--- config.mk ---
export PLATFORM = asap7
export DESIGN_NAME = vidmode_gen
export DESIGN_NICKNAME = d
export VERILOG_FILES = /design/src/rtl/vidmode_gen.sv
export SDC_FILE = /design/constraint.sdc
export NUM_CORES = 1
export LEC_CHECK = 0
export BUFFER_PORTS_ARGS = -buffer_cell BUFx2_ASAP7_75t_R
export CAP_MARGIN = 20
export CORE_AREA = 1 1 20.5 20.7
export CORNER = TC
export DETAILED_ROUTE_END_ITERATION = 12
export DIE_AREA = 0 0 21.5 21.7
export GPL_TIMING_DRIVEN = 0
export PLACE_DENSITY = 0.78
export SYNTH_ARGS = -nofsm -noshare
export SYNTH_HDL_FRONTEND = slang
export SYNTH_SLANG_ARGS = --single-unit
--- constraint.sdc ---
# times in ps, capacitances in fF
create_clock -name i_clk -period 460 [get_ports i_clk]
set_input_delay 69 -clock i_clk [delete_from_list [all_inputs] [get_ports i_clk]]
set_output_delay 69 -clock i_clk [all_outputs]
set_load 0.5 [all_outputs]
--- src/rtl/vidmode_gen.sv ---
// Programmable video timing generator.
// Counts pixels and lines for a latched mode. Emits registered sync, valid and
// position outputs one cycle behind the counters. Mode inputs are sampled only
// when leaving IDLE and on the last clock of each frame, so every frame uses one
// consistent timing set.
module vidmode_gen #(
  parameter int BW = 16
) (
  input  logic          i_clk,
  input  logic          i_reset_n,
  input  logic          i_en,
  input  logic [BW-1:0] i_hm_width,
  input  logic [BW-1:0] i_hm_porch,
  input  logic [BW-1:0] i_hm_synch,
  input  logic [BW-1:0] i_hm_raw,
  input  logic [BW-1:0] i_vm_height,
  input  logic [BW-1:0] i_vm_porch,
  input  logic [BW-1:0] i_vm_synch,
  input  logic [BW-1:0] i_vm_raw,
  output logic          o_pv,
  output logic          o_hsync,
  output logic          o_vsync,
  output logic          o_newline,
  output logic          o_newframe,
  output logic [BW-1:0] o_hpos,
  output logic [BW-1:0] o_vpos,
  output logic          o_active
);

  typedef enum logic {
    IDLE = 1'b0,
    RUN  = 1'b1
  } state_t;

  localparam logic [BW-1:0] ONE = {{(BW-1){1'b0}}, 1'b1};

  state_t state, state_nxt;

  // Latched mode, held constant for a whole frame.
  logic [BW-1:0] hwidth, hporch, hsynch, hraw;
  logic [BW-1:0] vheight, vporch, vsynch, vraw;

  // Stage p0: raw position counters.
  logic [BW-1:0] hcount_p0, vcount_p0;

  // Stage p1: registered decode, drives the outputs.
  logic          pv_p1, hsync_p1, vsync_p1, newline_p1, newframe_p1, vld_p1;
  logic [BW-1:0] hpos_p1, vpos_p1;

  logic mode_ok, line_end, frame_end, load_mode, clr_cnt;

  // A timing set is usable when 0 < active <= sync start <= sync end < total.
  function automatic logic mode_valid(input logic [BW-1:0] act,
                                      input logic [BW-1:0] porch,
                                      input logic [BW-1:0] synch,
                                      input logic [BW-1:0] total);
    return (act != '0) && (act <= porch) && (porch <= synch) && (synch < total);
  endfunction

  assign mode_ok   = mode_valid(i_hm_width, i_hm_porch, i_hm_synch, i_hm_raw) &&
                     mode_valid(i_vm_height, i_vm_porch, i_vm_synch, i_vm_raw);
  assign line_end  = (hcount_p0 == hraw - ONE);
  assign frame_end = (state == RUN) && line_end && (vcount_p0 == vraw - ONE);

  // State register.
  always_ff @(posedge i_clk or negedge i_reset_n) begin
    if (!i_reset_n) state <= IDLE;
    else            state <= state_nxt;
  end

  // Next state plus mode-load and counter-clear controls.
  always_comb begin
    state_nxt = state;
    load_mode = 1'b0;
    clr_cnt   = 1'b0;
    case (state)
      IDLE: begin
        if (i_en && mode_ok) begin
          load_mode = 1'b1;
          clr_cnt   = 1'b1;
          state_nxt = RUN;
        end
      end
      RUN: begin
        if (frame_end) begin
          clr_cnt = 1'b1;
          if (i_en && mode_ok) load_mode = 1'b1;
          else                 state_nxt = IDLE;
        end
      end
      default: state_nxt = IDLE;
    endcase
  end

  // Mode latch; only updated when entering RUN or at a frame boundary.
  always_ff @(posedge i_clk or negedge i_reset_n) begin
    if (!i_reset_n) begin
      hwidth  <= '0;
      hporch  <= '0;
      hsynch  <= '0;
      hraw    <= '0;
      vheight <= '0;
      vporch  <= '0;
      vsynch  <= '0;
      vraw    <= '0;
    end else if (load_mode) begin
      hwidth  <= i_hm_width;
      hporch  <= i_hm_porch;
      hsynch  <= i_hm_synch;
      hraw    <= i_hm_raw;
      vheight <= i_vm_height;
      vporch  <= i_vm_porch;
      vsynch  <= i_vm_synch;
      vraw    <= i_vm_raw;
    end
  end

  // Pixel and line counters; the frame-end wrap is handled by the clear.
  always_ff @(posedge i_clk or negedge i_reset_n) begin
    if (!i_reset_n) begin
      hcount_p0 <= '0;
      vcount_p0 <= '0;
    end else if (clr_cnt) begin
      hcount_p0 <= '0;
      vcount_p0 <= '0;
    end else if (state == RUN) begin
      if (line_end) begin
        hcount_p0 <= '0;
        vcount_p0 <= vcount_p0 + ONE;
      end else begin
        hcount_p0 <= hcount_p0 + ONE;
      end
    end
  end

  // Registered decode of the counters; everything is forced low outside RUN.
  always_ff @(posedge i_clk or negedge i_reset_n) begin
    if (!i_reset_n) begin
      pv_p1       <= 1'b0;
      hsync_p1    <= 1'b0;
      vsync_p1    <= 1'b0;
      newline_p1  <= 1'b0;
      newframe_p1 <= 1'b0;
      vld_p1      <= 1'b0;
      hpos_p1     <= '0;
      vpos_p1     <= '0;
    end else if (state == RUN) begin
      pv_p1       <= (hcount_p0 < hwidth) && (vcount_p0 < vheight);
      hsync_p1    <= (hcount_p0 >= hporch) && (hcount_p0 < hsynch);
      vsync_p1    <= (vcount_p0 >= vporch) && (vcount_p0 < vsynch);
      newline_p1  <= (hcount_p0 == '0);
      newframe_p1 <= (hcount_p0 == '0) && (vcount_p0 == '0);
      vld_p1      <= 1'b1;
      hpos_p1     <= hcount_p0;
      vpos_p1     <= vcount_p0;
    end else begin
      pv_p1       <= 1'b0;
      hsync_p1    <= 1'b0;
      vsync_p1    <= 1'b0;
      newline_p1  <= 1'b0;
      newframe_p1 <= 1'b0;
      vld_p1      <= 1'b0;
      hpos_p1     <= '0;
      vpos_p1     <= '0;
    end
  end

  assign o_pv       = pv_p1;
  assign o_hsync    = hsync_p1;
  assign o_vsync    = vsync_p1;
  assign o_newline  = newline_p1;
  assign o_newframe = newframe_p1;
  assign o_hpos     = hpos_p1;
  assign o_vpos     = vpos_p1;
  assign o_active   = vld_p1;

endmodule

==> out/results.tsv <==
metric	value	unit
register-to-register setup slack	-18	ps
CP required	528	ps
main combinational cell family by area after synthesis	compound AO/OA/AOI/OAI gates	
Hold Vio Cnt, Final	0	
Synth async-reset ratio	100	%
relative slew slack	50.6	%
Die W	21.5	microns
worst-skew pair later-pin latency	89	ps
setup ws final	-18.4	ps
Post-Layout Cell Count	2008	
Seq cells post-synth	199	
Synth warnings	1	
P_leak	224	nW
crit-path max FO	7	
worst path cell trace	AND5x2 -> AND3x4 -> AND5x2 -> XNOR2x2 -> OR4x1 -> OR5x1 -> OAI21x1 -> NAND2x2 -> BUFx12f -> BUFx12f -> NAND2x2 -> OA21x2	
# DRC	0	
Max-cap violations	0	
worst hold start	i_hm_synch[2]	
worst slew pin tran	158	ps
Max Root-Sink Buffers	2	
violated checks	setup timing	
CP arrival	547	ps
Antenna Nets Post-Route	0	
Setup crit end kind	register	
worst slack at placement	-52.3	ps
worst r2r src	vraw[1]	
Adder-Cell Fraction of Synth Area	2.79	%
top post-synthesis cells by area	DFFASRHQNx1 (37%), OA21x2 (8.2%), XNOR2x2 (7.6%), NAND2x1 (6.0%), INVx1 (3.8%)	
Hold Path Stages	2	
I/O Buffers	166	
crit path launch type	register	
Synth Instances	1427	
DP Area	230	sq um
first-pass iteration count of the detailed router	4	
RSZ-0062 raised after global routing	yes	
GRT Residual Overflow	0	
Row Count	72	
Routed Wire Length	4910	microns
worst hold margin	4.67	ps
num ports	169	
layout cell share with drive strength beyond 1	42.2	%
H-tree levels	4	
simple-gate share of the synthesized area	18.5	%
post-route minimum period	478	ps
Max stage delay cell, worst path	DFFASRHQNx1	
GP Congestion	0.605	
Reg clk slew, reported paths	20	ps
Hold Crit Class	in2reg	
DR WL/cell	2.45	microns
vias per std cell	7.62	
Compound-Gate Fraction of Synth Area	24.7	%
mean area per synthesized cell	0.142	sq um
Worst IR Drop VDD	2.22	mV
Crit Path Category	reg2reg	
r2r worst-path depth	12	
die height	21.7	microns
Max Fclk	2090	MHz
worst stage delay on the critical path	67	ps
Ant. Diodes	0	
final core occ	63.8	%
Iter 0 DRT Violations	360	
starting density of the core	53.5	%
Min-Delay Endpoint	hsynch[2]	
GR Util All Layers	12.6	%
Slew Viols, Final	0	
Crit. Startpoint	vraw[1]	
TritonCTS clock tree	done	
Yosys top cell by area	DFFASRHQNx1	
xor/xnor cell area share of the yosys netlist	10.1	%
P&R area growth vs syn	19.2	%
design area	241	sq um
TritonCTS Buffers	17	
vias in the first global route	13784	
Synth top area share	37.3	%
largest net degree at the start of global routing	78	
crit share post-route	104	%
Post-DP HPWL	3950	microns
Netlist cell types	47	
PwrDens	3840	mW/mm^2
fill cell count	2034	
first-pass GRT wire length	7380	microns
Core Area	378	sq um
Mapped Area	202	sq um
Top FF cell, synth	DFFASRHQNx1	
commonest cells in the netlist	DFFASRHQNx1 (199), INVx1 (175), OA21x2 (162)	
die area	467	sq um
sequential area share after synthesis	37.3	%
Worst Skew	7.14	ps
clock root cell	BUFx4	
vias	15291	
most frequent cell after synthesis	DFFASRHQNx1	
Reg2Reg Capture Point	vsynch[15]	
CTS Sinks	199	
Nets	1982	
outcome	finished with violations	
final-report setup violation count	120	
placed cells	1937	
[flip-flops by register name, indices dropped and copies added (netlist names)]
name / cells
o_hsync: 1
vheight: 16
o_hpos: 16
hraw: 16
vraw: 16
hwidth: 16
vcount_p0: 16
o_newline: 1
vsynch: 16
o_active: 1
state: 1
o_vsync: 1
o_pv: 1
o_newframe: 1
hporch: 16
o_vpos: 16
hcount_p0: 16
hsynch: 16
vporch: 16
[how the worst max path moves through the flow]
stage,endpoint,cells after the start,slack (ps)
2_1_floorplan,vraw[7],12,0.7
3_3_place_gp,vraw[3],13,-50
3_5_place_dp,vraw[2],13,-52
4_1_cts,vheight[8],12,-11
5_1_grt,hwidth[1],12,-27
6_report,vsynch[15],12,-18
[worst max-delay path, delay by kind of cell, from the launching register on]
family	cells	cell delay [ps]
buffers and inverters	2	52
flip-flops	1	67
AND/OR/NAND/NOR	7	238
XOR/XNOR	1	36
AO/OA/AOI/OAI	2	52
[report_power, final]
| part | internal (W) | total (W) | switching [W] |
|---|---|---|---|
| clock | 0.000193 | 0.000390 | 0.000197 |
| sequential | 0.000384 | 0.000384 | 0 |
| combinational | 0.0000673 | 0.000151 | 0.0000836 |
[kinds of logic (layout without fill, tap and decap cells)]
family	count (synthesis)	after routing
other	1	199
AND/OR/NAND/NOR	392	392
adder cells (fa/ha/maj)	43	43
XOR/XNOR	127	127
AO/OA/AOI/OAI	420	420
flip-flops	199	199
buffers and inverters	245	484
[through the flow]
step           setup TNS (ps)  power [W]
4_1_cts                  -930   0.000924
5_1_grt                 -2263   0.000946
3_5_place_dp            -6441   0.000543
3_3_place_gp            -6063   0.000542
2_1_floorplan               0   0.000482
6_report                -1477   0.000925
[cell usage in the layout (no fill, tap or decap), types with 5 or more instances in the layout]
cell and n:
BUFx2 212, DFFASRHQNx1 199, TIEHIx1 199, INVx1 174, OA21x2 162, NAND2x1 124
XNOR2x2 96, AO21x1 64, NOR2x1 52, MAJx2 43, OA211x2 39, BUFx3 39
AND3x1 34, AND2x2 34, AND4x1 32, XOR2x2 29, AO22x1 25, OAI21x1 22
OR3x1 22, AOI211x1 18, BUFx10 18, OR2x2 17, AOI21x1 17, OR4x1 16
NAND2x2 15, AO221x1 15, OR5x1 13, AOI22x1 13, BUFx12f 13, BUFx6f 9
AND5x1 9, NOR3x1 9, OAI22x1 9, OA31x2 6, OA22x2 6, AOI221x1 5
OA222x2 5
[layout make-up]
class                   instances  area (sq um)  share of cell area, %
clock buffers                  21          4.02                   1.67
tie cells                     199          8.70                   3.61
flip-flops and latches        199          75.4                   31.3
inverters                     175          7.67                   3.18
multi-input cells             982           115                   47.6
well taps                     144          4.20                   1.74
plain buffers                  70          7.93                   3.29
repair buffers                207          16.8                   6.97
clock inverters                11          1.49                  0.617
[what timing repair did]
item | in CTS | in global routing
endpoints found under the setup margin | 151 | 140
hold buffers | 2 | 6
pin swaps | 6 | 7
gates resized for setup | 26 | 26
setup buffers | 18 | 10
cloned | 2 | 1
hold endpoints to repair | 64 | 13
[per-layer routing]
layer  share of wire [%]  wire (microns)  vias up  global-route usage [%]
M7                     0               0        -                       0
M6                     0               0        0                       0
M5                   3.1             151        0                    3.13
M4                    13             654      141                    3.18
M3                    49            2410     1154                    25.2
M2                    34            1690     8397                    30.1
M1                     -               -     5599                       -
(Power assumes the default switching activity.)
